$ cat src/rtl/motor_pkg.sv
`default_nettype none
// ============================================================================
// Module      : motor_pkg
// Description : Shared definitions for the motor channel array: register map,
//               CTRL/STATUS bit positions, quadrature state encoding and the
//               quadrature step decoder.
// Revision    : 1.0 - initial release
// ============================================================================
package motor_pkg;

    // Per-channel register map
    localparam logic [1:0] REG_PERIOD   = 2'd0;
    localparam logic [1:0] REG_DUTY     = 2'd1;
    localparam logic [1:0] REG_POSITION = 2'd2;
    localparam logic [1:0] REG_CTRL     = 2'd3;

    // CTRL/STATUS bit indices
    localparam int CTRL_EN_BIT  = 0;
    localparam int CTRL_ERR_BIT = 1;
    localparam int CTRL_DIR_BIT = 2;

    // Quadrature state {A,B}; forward order is 00 -> 01 -> 11 -> 10 -> 00
    typedef enum logic [1:0] {
        QEI_S00 = 2'b00,
        QEI_S01 = 2'b01,
        QEI_S11 = 2'b11,
        QEI_S10 = 2'b10
    } qei_state_t;

    typedef enum logic [1:0] {
        STEP_NONE = 2'd0,
        STEP_UP   = 2'd1,
        STEP_DOWN = 2'd2,
        STEP_ERR  = 2'd3
    } qei_step_t;

    // Successor of a state in the forward direction
    function automatic qei_state_t qei_next_fwd(input qei_state_t s);
        qei_state_t n;
        case (s)
            QEI_S00: n = QEI_S01;
            QEI_S01: n = QEI_S11;
            QEI_S11: n = QEI_S10;
            default: n = QEI_S00;
        endcase
        return n;
    endfunction

    // Classify the transition prev -> cur; a two-bit change is an error
    function automatic qei_step_t qei_decode(input qei_state_t prev, input qei_state_t cur);
        qei_step_t r;
        if (cur == prev)
            r = STEP_NONE;
        else if (cur == qei_next_fwd(prev))
            r = STEP_UP;
        else if (prev == qei_next_fwd(cur))
            r = STEP_DOWN;
        else
            r = STEP_ERR;
        return r;
    endfunction

endpackage
`default_nettype wire

$ cat src/rtl/motor_channel.sv
`default_nettype none
// ============================================================================
// Module      : motor_channel
// Description : One motor channel: QEI synchroniser, decoder and position
//               counter, double-buffered PWM generator and complementary
//               output stage. Dead-time insertion is built when the macro
//               MOTOR_DEADTIME_EN is defined.
// Revision    : 1.0 - initial release
// ============================================================================
module motor_channel
    import motor_pkg::*;
#(
    parameter int CNT_W    = 32,
    parameter int PWM_W    = 16
`ifdef MOTOR_DEADTIME_EN
    ,
    parameter int DEADTIME = 8
`endif
) (
    input  logic             clock,
    input  logic             reset,
    input  logic             i_tick,
    input  logic             i_qei_a,
    input  logic             i_qei_b,
    input  logic             i_wr_en,
    input  logic [1:0]       i_wr_addr,
    input  logic [31:0]      i_wr_data,
    output logic [PWM_W-1:0] o_period,
    output logic [PWM_W-1:0] o_duty,
    output logic [CNT_W-1:0] o_position,
    output logic             o_enable,
    output logic             o_qei_err,
    output logic             o_direction,
    output logic             o_pwm_high,
    output logic             o_pwm_low
);

    localparam logic [CNT_W-1:0] c_POS_ONE = CNT_W'(1);
    localparam logic [PWM_W-1:0] c_CNT_ONE = PWM_W'(1);

    logic             r_a_meta, r_a_sync, r_b_meta, r_b_sync;
    qei_state_t       r_qei_prev;
    logic [CNT_W-1:0] r_position;
    logic             r_dir, r_err, r_enable;
    logic [PWM_W-1:0] r_period_sh, r_duty_sh, r_period, r_duty, r_cnt;
    logic             r_pwm_high, r_pwm_low;

    qei_state_t       w_qei_cur;
    qei_step_t        w_step;
    logic             w_wr_period, w_wr_duty, w_wr_pos, w_wr_ctrl;
    logic [PWM_W-1:0] w_period_sh_nxt, w_duty_sh_nxt;
    logic             w_wrap, w_raw;

    assign w_wr_period = i_wr_en && (i_wr_addr == REG_PERIOD);
    assign w_wr_duty   = i_wr_en && (i_wr_addr == REG_DUTY);
    assign w_wr_pos    = i_wr_en && (i_wr_addr == REG_POSITION);
    assign w_wr_ctrl   = i_wr_en && (i_wr_addr == REG_CTRL);

    assign w_qei_cur = qei_state_t'({r_a_sync, r_b_sync});
    assign w_step    = qei_decode(r_qei_prev, w_qei_cur);

    // Two-flop synchronisers for the asynchronous encoder inputs
    always_ff @(posedge clock or negedge reset) begin
        if (!reset) begin
            r_a_meta <= 1'b0;
            r_a_sync <= 1'b0;
            r_b_meta <= 1'b0;
            r_b_sync <= 1'b0;
        end else begin
            r_a_meta <= i_qei_a;
            r_a_sync <= r_a_meta;
            r_b_meta <= i_qei_b;
            r_b_sync <= r_b_meta;
        end
    end

    // Decoder state, position counter, direction, sticky error and enable
    always_ff @(posedge clock or negedge reset) begin
        if (!reset) begin
            r_qei_prev <= QEI_S00;
            r_position <= '0;
            r_dir      <= 1'b0;
            r_err      <= 1'b0;
            r_enable   <= 1'b0;
        end else begin
            r_qei_prev <= w_qei_cur;
            // A software load takes priority over a count in the same cycle
            if (w_wr_pos)
                r_position <= CNT_W'($signed(i_wr_data));
            else if (w_step == STEP_UP)
                r_position <= r_position + c_POS_ONE;
            else if (w_step == STEP_DOWN)
                r_position <= r_position - c_POS_ONE;
            if (w_step == STEP_UP)
                r_dir <= 1'b1;
            else if (w_step == STEP_DOWN)
                r_dir <= 1'b0;
            // A new error beats a simultaneous clear
            if (w_step == STEP_ERR)
                r_err <= 1'b1;
            else if (w_wr_ctrl && i_wr_data[CTRL_ERR_BIT])
                r_err <= 1'b0;
            if (w_wr_ctrl)
                r_enable <= i_wr_data[CTRL_EN_BIT];
        end
    end

    assign w_period_sh_nxt = w_wr_period ? i_wr_data[PWM_W-1:0] : r_period_sh;
    assign w_duty_sh_nxt   = w_wr_duty   ? i_wr_data[PWM_W-1:0] : r_duty_sh;
    assign w_wrap          = i_tick && (r_cnt >= r_period);
    assign w_raw           = r_enable && (r_cnt < r_duty);

    // Shadow/active PERIOD and DUTY plus the prescaled PWM counter
    always_ff @(posedge clock or negedge reset) begin
        if (!reset) begin
            r_period_sh <= '0;
            r_duty_sh   <= '0;
            r_period    <= '0;
            r_duty      <= '0;
            r_cnt       <= '0;
        end else begin
            r_period_sh <= w_period_sh_nxt;
            r_duty_sh   <= w_duty_sh_nxt;
            // Active values track the shadows while idle, else load at wrap
            if (!r_enable || w_wrap) begin
                r_period <= w_period_sh_nxt;
                r_duty   <= w_duty_sh_nxt;
            end
            if (!r_enable)
                r_cnt <= '0;
            else if (i_tick)
                r_cnt <= w_wrap ? '0 : r_cnt + c_CNT_ONE;
        end
    end

`ifdef MOTOR_DEADTIME_EN
    localparam int                c_DT_W    = (DEADTIME > 1) ? $clog2(DEADTIME + 1) : 1;
    localparam logic [c_DT_W-1:0] c_DT_LOAD = c_DT_W'(DEADTIME - 1);
    localparam logic [c_DT_W-1:0] c_DT_ONE  = c_DT_W'(1);

    logic              r_raw_d;
    logic [c_DT_W-1:0] r_dt_cnt;

    // Any raw edge blanks both sides for DEADTIME clocks before following raw
    always_ff @(posedge clock or negedge reset) begin
        if (!reset) begin
            r_raw_d    <= 1'b0;
            r_dt_cnt   <= '0;
            r_pwm_high <= 1'b0;
            r_pwm_low  <= 1'b0;
        end else begin
            r_raw_d <= w_raw;
            if (w_raw != r_raw_d) begin
                r_dt_cnt   <= c_DT_LOAD;
                r_pwm_high <= 1'b0;
                r_pwm_low  <= 1'b0;
            end else if (r_dt_cnt != '0) begin
                r_dt_cnt   <= r_dt_cnt - c_DT_ONE;
                r_pwm_high <= 1'b0;
                r_pwm_low  <= 1'b0;
            end else begin
                r_pwm_high <= w_raw;
                r_pwm_low  <= r_enable && !w_raw;
            end
        end
    end
`else
    // Complementary outputs registered one clock after raw
    always_ff @(posedge clock or negedge reset) begin
        if (!reset) begin
            r_pwm_high <= 1'b0;
            r_pwm_low  <= 1'b0;
        end else begin
            r_pwm_high <= w_raw;
            r_pwm_low  <= r_enable && !w_raw;
        end
    end
`endif

    assign o_period    = r_period_sh;
    assign o_duty      = r_duty_sh;
    assign o_position  = r_position;
    assign o_enable    = r_enable;
    assign o_qei_err   = r_err;
    assign o_direction = r_dir;
    assign o_pwm_high  = r_pwm_high;
    assign o_pwm_low   = r_pwm_low;

endmodule
`default_nettype wire

$ cat src/rtl/motor_channel_array.sv
`default_nettype none
// ============================================================================
// Module      : motor_channel_array
// Description : N_CH motor channels (QEI + complementary PWM) behind a simple
//               synchronous register port, with a shared clock-enable
//               prescaler. Define MOTOR_DEADTIME_EN to build the dead-time
//               stage; otherwise DEADTIME has no effect on the outputs.
// Revision    : 1.0 - initial release
// ============================================================================
module motor_channel_array
    import motor_pkg::*;
#(
    parameter int N_CH     = 3,
    parameter int CNT_W    = 32,
    parameter int PWM_W    = 16,
    parameter int PRESCALE = 4,
    parameter int DEADTIME = 8
) (
    input  logic            clock,
    input  logic            reset,
    input  logic [N_CH-1:0] qei_a,
    input  logic [N_CH-1:0] qei_b,
    output logic [N_CH-1:0] pwm_high,
    output logic [N_CH-1:0] pwm_low,
    input  logic            wr_en,
    input  logic [3:0]      wr_ch,
    input  logic [1:0]      wr_addr,
    input  logic [31:0]     wr_data,
    input  logic            rd_en,
    input  logic [3:0]      rd_ch,
    input  logic [1:0]      rd_addr,
    output logic [31:0]     rd_data,
    output logic            rd_valid,
    output logic [N_CH-1:0] qei_err
);

    if ((N_CH < 1) || (N_CH > 16) || (PRESCALE < 1) || (DEADTIME < 1) ||
        (PWM_W < 1) || (PWM_W > 32) || (CNT_W < 2)) begin : g_param_check
        $error("motor_channel_array: parameter out of range");
    end

    localparam int                 c_PRE_W    = (PRESCALE > 1) ? $clog2(PRESCALE) : 1;
    localparam logic [c_PRE_W-1:0] c_PRE_LAST = c_PRE_W'(PRESCALE - 1);
    localparam logic [c_PRE_W-1:0] c_PRE_ONE  = c_PRE_W'(1);

    logic [c_PRE_W-1:0] r_pre_cnt;
    logic               r_tick;

    logic [PWM_W-1:0] w_period [N_CH];
    logic [PWM_W-1:0] w_duty   [N_CH];
    logic [CNT_W-1:0] w_pos    [N_CH];
    logic             w_en     [N_CH];
    logic             w_err    [N_CH];
    logic             w_dir    [N_CH];
    logic [31:0]      w_rd_word;

    // Free-running prescaler producing a one-clock tick every PRESCALE clocks
    always_ff @(posedge clock or negedge reset) begin
        if (!reset) begin
            r_pre_cnt <= '0;
            r_tick    <= 1'b0;
        end else if (r_pre_cnt == c_PRE_LAST) begin
            r_pre_cnt <= '0;
            r_tick    <= 1'b1;
        end else begin
            r_pre_cnt <= r_pre_cnt + c_PRE_ONE;
            r_tick    <= 1'b0;
        end
    end

    for (genvar gi = 0; gi < N_CH; gi++) begin : g_ch
        motor_channel #(
            .CNT_W    (CNT_W),
            .PWM_W    (PWM_W)
`ifdef MOTOR_DEADTIME_EN
            ,
            .DEADTIME (DEADTIME)
`endif
        ) u_channel (
            .clock       (clock),
            .reset       (reset),
            .i_tick      (r_tick),
            .i_qei_a     (qei_a[gi]),
            .i_qei_b     (qei_b[gi]),
            .i_wr_en     (wr_en && (wr_ch == 4'(gi))),
            .i_wr_addr   (wr_addr),
            .i_wr_data   (wr_data),
            .o_period    (w_period[gi]),
            .o_duty      (w_duty[gi]),
            .o_position  (w_pos[gi]),
            .o_enable    (w_en[gi]),
            .o_qei_err   (w_err[gi]),
            .o_direction (w_dir[gi]),
            .o_pwm_high  (pwm_high[gi]),
            .o_pwm_low   (pwm_low[gi])
        );
        assign qei_err[gi] = w_err[gi];
    end

    // Read mux; an unpopulated channel number yields zero
    always_comb begin
        w_rd_word = '0;
        for (int i = 0; i < N_CH; i++) begin
            if (rd_ch == 4'(i)) begin
                case (rd_addr)
                    REG_PERIOD:   w_rd_word = 32'(w_period[i]);
                    REG_DUTY:     w_rd_word = 32'(w_duty[i]);
                    REG_POSITION: w_rd_word = 32'($signed(w_pos[i]));
                    default: begin
                        w_rd_word[CTRL_EN_BIT]  = w_en[i];
                        w_rd_word[CTRL_ERR_BIT] = w_err[i];
                        w_rd_word[CTRL_DIR_BIT] = w_dir[i];
                    end
                endcase
            end
        end
    end

    // Registered read port; data reflects state before any same-cycle write
    always_ff @(posedge clock or negedge reset) begin
        if (!reset) begin
            rd_data  <= '0;
            rd_valid <= 1'b0;
        end else begin
            rd_valid <= rd_en;
            if (rd_en)
                rd_data <= w_rd_word;
        end
    end

endmodule
`default_nettype wire
$ cat config.mk
export PLATFORM = asap7
export DESIGN_NAME = motor_channel_array
export DESIGN_NICKNAME = d
export VERILOG_FILES = /design/src/rtl/motor_pkg.sv /design/src/rtl/motor_channel.sv /design/src/rtl/motor_channel_array.sv
export SDC_FILE = /design/constraint.sdc
export NUM_CORES = 1
export LEC_CHECK = 0
export BUFFER_PORTS_ARGS = -buffer_cell BUFx4_ASAP7_75t_R
export CORE_MARGIN = 2.5
export CORE_UTILIZATION = 42
export CORNER = BC
export DETAILED_ROUTE_END_ITERATION = 10
export GPL_TIMING_DRIVEN = 0
export PLACE_DENSITY = 0.62
export SYNTH_ARGS = -nofsm -noshare
export SYNTH_HDL_FRONTEND = slang
export SYNTH_HIERARCHICAL = 1
export SYNTH_MINIMUM_KEEP_SIZE = 0
export SYNTH_SLANG_ARGS = --single-unit
$ cat constraint.sdc
# times in ps, capacitances in fF
create_clock -name clock -period 1170 [get_ports clock]
set_clock_uncertainty 5 [all_clocks]
set_input_delay 58.5 -clock clock [delete_from_list [all_inputs] [get_ports clock]]
set_output_delay 58.5 -clock clock [all_outputs]
set_load 10 [all_outputs]
==> results of run 1 <==
==> how the worst max path moves through the flow <==
stage | endpoint | from | slack, ps
6_report | g_ch[2].u_channel/o_position[26] | g_ch[2].u_channel/r_b_sync | 721
5_1_grt | g_ch[1].u_channel/o_position[14] | g_ch[1].u_channel/r_b_sync | 713
4_1_cts | g_ch[2].u_channel/o_position[26] | g_ch[2].u_channel/r_b_sync | 727
3_5_place_dp | g_ch[1].u_channel/o_position[26] | g_ch[1].u_channel/r_b_sync | 731
3_3_place_gp | g_ch[1].u_channel/o_position[26] | g_ch[1].u_channel/r_b_sync | 731
2_1_floorplan | g_ch[1].u_channel/o_position[26] | g_ch[1].u_channel/r_b_sync | 768
==> layer usage <==
metal | share of wire (%) | track usage, %
M2 | 37 | 25.9
M3 | 49 | 22.0
M4 | 12 | 2.70
M5 | 2.2 | 1.54
M6 | 0 | 0
M7 | 0 | 0
==> stage by stage <==
stage	hold WS (ps)	util, %	setup slack (ps)	instances
after floorplan	25.8	-	768	3667
after global placement	26.5	46.0	731	4055
after detailed placement	26.6	46.1	731	4058
after CTS	0.0758	47.4	727	4137
after global routing	2.03	47.4	713	4138
final	5.47	47.4	721	4138
==> registers in the layout, indices dropped and copies added, names as in the netlist, 6 cells and up <==
signal	cells
rd_data	32
g_ch.u_channel/r_duty	48
g_ch.u_channel/r_cnt	48
g_ch.u_channel/o_duty	48
g_ch.u_channel/o_position	96
g_ch.u_channel/r_period	48
g_ch.u_channel/r_qei_prev	6
g_ch.u_channel/o_period	48
==> cell type report <==
type                    instances  area share [%]
multi-input cells            2124            48.4
plain buffers                 255            4.32
clock buffers                  33            1.86
flip-flops and latches        405            32.2
repair buffers                135            2.97
tie cells                     405            3.72
well taps                     293            1.79
clock inverters                10           0.294
inverters                     478            4.42
==> cells in the final DEF (no fill, tap or decap), types with 53 or more instances in the layout <==
cell,netlist,layout
AND2x2,187,187
AND3x1,175,175
AND4x1,95,95
AO21x1,254,254
AO221x1,66,66
AO22x1,101,101
BUFx2,217,255
BUFx4,0,94
DFFASRHQNx1,405,405
INVx1,473,473
NAND2x1,227,227
OA211x2,63,63
OA21x2,203,203
OAI21x1,88,88
OR3x1,106,106
OR5x1,53,53
TIEHIx1,4,405
XNOR2x2,114,114
==> where the power goes <==
| part | internal (mW) | switching [mW] |
|---|---|---|
| logic | 0.631 | 0.698 |
| clock network | 0.221 | 0.204 |
| registers | 0.683 | 0.119 |
| total | 1.53 | 1.02 |
==> tightest hold or removal path: cells and delay by family <==
family / cells / cell delay (ps)
AND/OR/NAND/NOR: 2 / 29
buffers and inverters: 1 / 18
==> cell families (layout without fill, tap and decap cells) <==
group | Yosys count | after routing | share of synthesized area (%)
and+or+nand+nor | 1029 | 1029 | 22.6
AOI/OAI and AO/OA | 938 | 938 | 25.7
buffers and inverters | 733 | 911 | 9.77
DFF | 405 | 405 | 36.0
xor gates and xnor gates | 142 | 142 | 5.38
adders and majority gates | 15 | 15 | 0.513
other | 4 | 405 | 0.0411
==> metrics.txt, run 1 <==
status=finished, final reports clean; async set-reset flop share out of synthesis=100%; DRT M2 WL=4710 um; pwr dens=5360 mW/mm2; RSZ-0062 raised after global routing=false; Critical Path Source Type=flop; clock buffer depth=3; setup violators final=0; drt drc=0; synth warn=35; slowest cell delay on critical path=approximately 55 ps; Slew headroom=18.9%; Syn Area/Cell=0.130 um2; GP Congestion=0.621; All-Layer GR Usage=10.7%; largest net degree at the start of global routing=130; WL/cell=3.07 um; Main synth FF type=DFFASRHQNx1; Worst-path clk slew=21 ps; WP data required=1234 ps; CP bufs+invs=5; DIE WIDTH=approximately 37 um; Area Growth Syn to Fin=11.9%; Core Region=about 0.001 mm2; DR vias=34,400; Synth cell types=56; Gate Count Post-Synth=3,266; Root Buffer=BUFx8; Pre-antenna DRT Iters=5; die area=0.00136 mm2; final hold vios=0; PortBufs=95; DP HPWL=9670 um; Routed Antenna Nets=0; layout cell share with drive strength beyond 1=30.4%; max-slew violation count=0; grt ovf=0; M3 WL=6190 um; CP max FO=10; Final Power=between 2 and 3 mW; Hold Path End=g_ch[0].u_channel/o_position[22]; Worst Setup End Kind=flop; worst hold path stage count=3; clk sinks=405; Largest delay share family, worst path=compound AO/OA/AOI/OAI gates; drt total wl=between 10,000 and 15,000 um; mean number of vias per cell=8.32; Worst IR Drop VDD=roughly 2.3 mV; worst min path class=primary input to flop; routed wire length on M4=1520 um; Hold Buf Count CTS=36; instance count on the critical path=16; NumNets Final=3,885; area of the multi-input gates=231 um2; finished layout cell area=roughly 480 um2; register area=about 150 um2; cell taking the most area after synthesis=DFFASRHQNx1; placed instance area=463 um2; Worst-Margin Slew=259 ps; ant diodes=0; setup tns final=0 ps; vias in the first global route=28,500; count leader, synth=INVx1; Final min period=449 ps; Initial Utilization=42.4%; Max Cap Viol=0; startpoint of the worst hold path=wr_data[22]; most area-consuming cells after synthesis=DFFASRHQNx1, AO21x1, OA21x2; top-area cell type share of the netlist area=36.0%; sequential share of the synthesized area=~36%; CP max stage cell=DFFASRHQNx1; reg2reg end=g_ch[2].u_channel/o_position[26]; post-CTS setup buffers=0; clock buffer count from CTS=24; Synth top cells by count=INVx1, DFFASRHQNx1, AO21x1; Max Fclk=2230 MHz; CTS tree=done; Critical Path AT=513 ps; LEAKAGE=266 nW; synthesized flop and latch total=405; worst r2r src=g_ch[2].u_channel/r_b_sync; Post-CTS Resized=0; number of DRC markers in iteration 0=883; row cnt=around 120; Tcrit/Tclk final=38.3%; Reg2Reg Setup Slack=721 ps; R2R depth=16; H-tree depth=1; mapped cell area=426 um2; Die H=36.8 um; fillcell total=5,551; WS Path Type=flop to flop; first-pass GRT wire length=roughly 18,000 um; crit-path cells=XOR2x2, AND2x4, INVx4, BUFx12f, BUFx2, BUFx3, FAx1, BUFx2, AND4x1, AO32x1, OAI21x1, AO22x1, AO32x1, AO221x1, OA211x2, OA211x2; worst-skew pair later-pin latency=82 ps; top-level I/O count=96
Note: power is estimated with default switching activity, not from simulation.
==> run 2: changes to the inputs <==
Clock period 1170 ps to 450 ps, I/O delays scaled along.
==> metrics.txt, run 2 (synthesis gave the netlist of run 1 again) <==
Crit path top cell by count=OA211x2; drt drc=0 (unchanged); WP data required=514 ps (-720 ps); drt total wl=12,900 um (+1.8%); DIE WIDTH=36.8 um (unchanged); slowest cell delay on critical path=51 ps (-5 ps); Slew headroom=11.4% (-7.6 points); Seq pwr share=31.1% (-0.3 points); LEAKAGE=274 nW (+2.6%); clock buffer depth=3 (unchanged); grt ovf=0 (unchanged); vias in the first global route=29,200 (+2.5%); final hold vios=0 (unchanged); RSZ-0062 raised after global routing=false; dpl cells=4,058 (unchanged); number of DRC markers in iteration 0=979 (+11%); CTS tree=done; worst min path class=primary input to async pin; pwr dens=13,700 mW/mm2 (+160%); Pre-antenna DRT Iters=4 (-1); internal cell power=4.03 mW (+160%); GP Congestion=0.621 (unchanged); most common cell after layout, fill and taps aside=INVx1; Clk pwr share=16.5% (about the same); top-level I/O count=96 (unchanged); most frequent cells in the layout=INVx1, DFFASRHQNx1, TIEHIx1, BUFx2, AO21x1; Worst-path clk slew=14 ps (-7 ps); setup tns final=0 ps (unchanged); crit-path cells=XNOR2x2, AND2x4, INVx4, BUFx12f, BUFx2, BUFx3, FAx1, BUFx2, OR4x1, OA211x2, OAI21x1, AOI22x1, OA31x2, OR5x1, OA211x2, OA211x2; DR vias=35,100 (+2.1%); fin cells=4,283 (+3.5%); Worst-Margin Slew=284 ps (+24.3 ps); fillcell total=5,567 (+0.29%); max-slew violation count=0 (unchanged); layout cell share with drive strength beyond 1=33.0% (+2.5 points); Critical Path Source Type=flop; first-pass GRT wire length=18,500 um (+1.9%); setup violators final=0 (unchanged); Die H=36.8 um (unchanged); CP bufs+invs=5 (unchanged); CP max stage cell=DFFASRHQNx1; Worst IR Drop VDD=5.97 mV (+160%); mean number of vias per cell=8.20 (-1.4%); sw frac=39.9% (-0.083 points); Core Region=0.00100 mm2 (unchanged); Area Growth Syn to Fin=14.4%; Final min period=445 ps (-3.39 ps); H-tree depth=1 (unchanged); Routed Antenna Nets=0 (unchanged); Worst Setup End Kind=flop; status=finished, final reports clean; Max Cap Viol=0 (unchanged); max reg flops=96 (unchanged); All-Layer GR Usage=10.9% (+0.19 points); logic gate share of total power=52.4% (+0.4 points); CP max FO=10 (unchanged); Max Fclk=2250 MHz (+0.76%); WL/cell=3.02 um (-1.7%); ant diodes=0 (unchanged); WS Path Type=flop to flop; clk sinks=405 (unchanged); die area=0.00136 mm2 (unchanged); Sw Pwr=2.67 mW (+160%); NumNets Final=4,030 (+3.7%); Largest delay share family, worst path=compound AO/OA/AOI/OAI gates; DP HPWL=9670 um (unchanged); clock buffer count from CTS=24 (unchanged); largest net degree at the start of global routing=130 (unchanged); worst-skew pair later-pin latency=81 ps (about the same); Critical Path AT=509 ps (-3 ps); row cnt=117 (unchanged); Tcrit/Tclk final=98.9% (+61 points); Initial Utilization=42.4% (unchanged); Root Buffer=BUFx8; PortBufs=95 (unchanged)
run 2: cell count changes in the layout (fill, tap and decap cells not counted), sizes merged:
cell / change
BUF: +145
run 2: per-layer routing:
metal | share of wire, % | vias up | wire length (um) | global-route usage (%)
M1 | - | 12300 | - | -
M2 | 37 | 20000 | 4730 | 26.3
M3 | 49 | 2546 | 6370 | 22.7
M4 | 12 | 216 | 1540 | 2.41
M5 | 2.3 | 2 | 299 | 1.64
M6 | 0 | 0 | 0 | 0
M7 | 0 | - | 0 | 0
run 2: path summary, 6_finish.rpt:
kind	depth (start not counted)	start	slack, ps	endpoint
max in group asynchronous	8	reset	190	g_ch[1].u_channel/r_duty[13]
max	16	g_ch[2].u_channel/r_qei_prev[0]	5	g_ch[2].u_channel/o_position[26]
max reg2reg	16	g_ch[2].u_channel/r_qei_prev[0]	5	g_ch[2].u_channel/o_position[26]
min	5	reset	2	g_ch[1].u_channel/o_position[25]
min in group clock	5	wr_data[0]	6	g_ch[2].u_channel/o_position[0]
min reg2reg	1	g_ch[0].u_channel/r_a_meta	27	g_ch[0].u_channel/r_a_sync
run 2: final cells by class:
type	instances	area, um2	share of cell area [%]
buffer	255	20.6	4.23
sequential	405	154	31.5
clock inverter	10	1.40	0.287
multi-input combinational	2124	231	47.3
clock buffer	33	8.86	1.82
inverter	478	21.0	4.32
tap	293	8.54	1.75
timing repair buffer	280	24.9	5.11
tie	405	17.7	3.64
run 2: metrics by stage:
step / instance area, um2 / hold WS, ps / utilization (%) / setup slack (ps) / total power, mW
final: 487 / 1.91 / 48.5 / 4.83 / 6.70
after global routing: 487 / 3.02 / 48.5 / 0.154 / 6.88
after CTS: 486 / 0.249 / 48.4 / 7.06 / 6.65
after detailed placement: 463 / 18.9 / 46.1 / 10.9 / 5.51
after global placement: 462 / 23.9 / 46.0 / 10.7 / 5.51
after floorplan: 443 / 0.597 / - / 47.8 / 4.99
run 2: power by group through the flow:
stage | Sequential (mW) | Combinational (mW) | Clock, mW
floorplan | 2.06 | 2.93 | 0
global placement | 2.13 | 3.38 | 0
detailed placement | 2.11 | 3.40 | 0
CTS | 2.08 | 3.46 | 1.11
global route | 2.11 | 3.62 | 1.15
finish | 2.09 | 3.51 | 1.10
run 2: what timing repair did:
action | in CTS | in global routing
gates resized for setup | 0 | 1
hold buffers | 172 | 0
hold endpoints to repair | 448 | 0
setup buffers | 0 | 9
setup endpoints to repair | 0 | 6
run 2: worst min-delay path: stages:
cell and delay (ps):
BUFx2 10, BUFx2 11, BUFx2 12, BUFx10 14, BUFx2 43
==> run 3: changes to the inputs <==
Settings changed: CORE_ASPECT_RATIO from default to 1.2, CORE_UTILIZATION 42 to 55, PLACE_DENSITY 0.62 to 0.76.
==> metrics.txt, run 3 (synthesis gave the netlist of run 1 again) <==
grt ovf=0 (unchanged); worst-skew pair later-pin latency=75 ps (-7 ps); top-level I/O count=96 (unchanged); row cnt=112 (-4.3%); fin cells=4,246 (-0.86%); Routed Antenna Nets=0 (unchanged); number of DRC markers in iteration 0=1,002 (+2.3%); Hold Path End=g_ch[0].u_channel/o_duty[0]; Worst IR Drop VDD=6.14 mV (+2.8%); worst r2r src=g_ch[1].u_channel/r_a_sync; crit-path cells=XNOR2x2, AND2x4, INVx4, BUFx12f, BUFx2, BUFx4f, FAx1, BUFx2, OR4x1, OA211x2, OAI21x1, AOI22x1, OA31x2, OR5x1, OA211x2, OA211x2; max reg flops=96 (unchanged); CP max stage cell=DFFASRHQNx1; Die H=35.5 um (-3.7%); Setup WS post-layout=8.41 ps (+3.58 ps); setup tns final=0 ps (unchanged); first-pass GRT wire length=17,700 um (-4.3%); CTS tree=done; Core Region=766 um2 (-24%); dpl cells=4,046 (-0.30%); Tcrit/Tclk final=98.1% (-0.80 points); DIE WIDTH=30.4 um (-17%); layout cell share with drive strength beyond 1=32.5% (-0.42 points); RSZ-0062 raised after global routing=false; Max Cap Viol=0 (unchanged); clk sinks=405 (unchanged); reg2reg end=g_ch[1].u_channel/o_position[26]; status=complete, but fails checks; ant diodes=0 (unchanged); setup violators final=0 (unchanged); Setup WS pre-CTS=5.67 ps (-5.26 ps); Max Fclk=2260 MHz (+0.81%); NumNets Final=4,006 (-0.60%); All-Layer GR Usage=13.0% (+2.0 points); clock buffer count from CTS=23 (-4.2%); Worst Setup End Kind=flop; DP HPWL=9000 um (-7.0%); WP data required=509 ps (-4 ps); GP Congestion=0.631 (+1.7%); WL/cell=2.89 um (-4.5%); final hold vios=0 (unchanged); H-tree depth=1 (unchanged); Critical Path AT=501 ps (-8 ps); Slew headroom=-0.781% (-12 points); Worst-path clk slew=17 ps (+3 ps); slowest cell delay on critical path=53 ps (+2 ps); most common cell after layout, fill and taps aside=INVx1; fin util=63.4% (+15 points); Root Buffer=BUFx8; R2R depth=16 (unchanged); worst min path class=primary input to flop; max-slew violation count=15 (+15); Pre-antenna DRT Iters=7 (+3); violated checks=max-slew violations; Area Growth Syn to Fin=13.9%; worst hold path stage count=5; drt total wl=12,300 um (-5.3%); Critical Path Source Type=flop; CP max FO=10 (unchanged); vias in the first global route=29,600 (+1.4%); Crit path top cell by count=OA211x2; Worst-Margin Slew=322 ps (+38.8 ps); clock buffer depth=3 (unchanged); Final min period=442 ps (-3.58 ps); startpoint of the worst hold path=wr_addr[1]; DR vias=35,300 (+0.55%); hold_ws=3.69 ps (+1.78 ps); Initial Utilization=55.6% (+13 points); pwr dens=13,600 mW/mm2 (-0.72%); PortBufs=95 (unchanged); largest net degree at the start of global routing=125 (-3.8%); most frequent cells in the layout=INVx1, DFFASRHQNx1, TIEHIx1, BUFx2, AO21x1; LEAKAGE=271 nW (-0.82%); Reg2Reg Setup Slack=8 ps (+4 ps); mean number of vias per cell=8.32 (+1.4%); WS Path Type=flop to flop; die area=0.00108 mm2 (-21%); drt drc=0 (unchanged)
## run 3: area by class of cell
| type | count | area, um2 |
|---|---|---|
| fillers | 4355 | 281 |
| clock buffers | 27 | 7.81 |
| tie cells | 405 | 17.7 |
| flip-flops and latches | 405 | 154 |
| inverters | 478 | 21.0 |
| multi-input cells | 2124 | 231 |
| well taps | 281 | 8.19 |
| plain buffers | 255 | 20.6 |
| repair buffers | 257 | 22.8 |
| clock inverters | 14 | 2.89 |
## run 3: layer usage
metal / GRT usage, % / vias up / wire (um)
M7: 0 / - / 1
M6: 0 / 2 / 1
M5: 2.57 / 6 / 416
M4: 3.15 / 297 / 1700
M3: 28.3 / 3110 / 6280
M2: 28.6 / 19600 / 3850
M1: - / 12300 / -
## run 3: worst max-delay path, delay by kind of cell (launching register included)
kind	cells	cell delay (ps)
AO/OA/AOI/OAI	6	129
XOR/XNOR	1	38
adder cells (fa/ha/maj)	1	16
buffers and inverters	5	100
flip-flops	1	53
AND/OR/NAND/NOR	3	82
## run 3: timing repair
| item | CTS | global route |
|---|---|---|
| pin swaps | 0 | 4 |
| endpoints found under the setup margin | 2 | 9 |
| hold buffers | 143 | 0 |
| hold endpoints to repair | 401 | 0 |
| gates cloned | 0 | 0 |
| setup buffers | 1 | 15 |
## run 3: where the power goes
| part | switching [mW] | total [mW] | internal (mW) | leakage (nW) |
|---|---|---|---|---|
| Clock | 0.538 | 1.06 | 0.520 | 9.05 |
| Combinational | 1.82 | 3.48 | 1.66 | 214 |
| Sequential | 0.309 | 2.08 | 1.78 | 47.8 |
## run 3: how the worst max path moves through the flow
| stage | start | to | slack, ps |
|---|---|---|---|
| detailed placement | g_ch[1].u_channel/r_a_sync | g_ch[1].u_channel/o_position[26] | 6 |
| finish | g_ch[1].u_channel/r_a_sync | g_ch[1].u_channel/o_position[26] | 8 |
| floorplan | g_ch[1].u_channel/r_b_sync | g_ch[1].u_channel/o_position[26] | 48 |
| global placement | g_ch[1].u_channel/r_a_sync | g_ch[1].u_channel/o_position[26] | 6 |
| global route | g_ch[1].u_channel/r_a_sync | g_ch[1].u_channel/o_position[30] | 3 |
| CTS | g_ch[1].u_channel/r_b_sync | g_ch[1].u_channel/o_position[26] | 3 |
## run 3: per-stage QoR
stage	cell area, um2	power, mW
floorplan	443	4.99
global placement	461	5.47
detailed placement	463	5.48
CTS	484	6.55
global route	485	6.77
finish	485	6.62
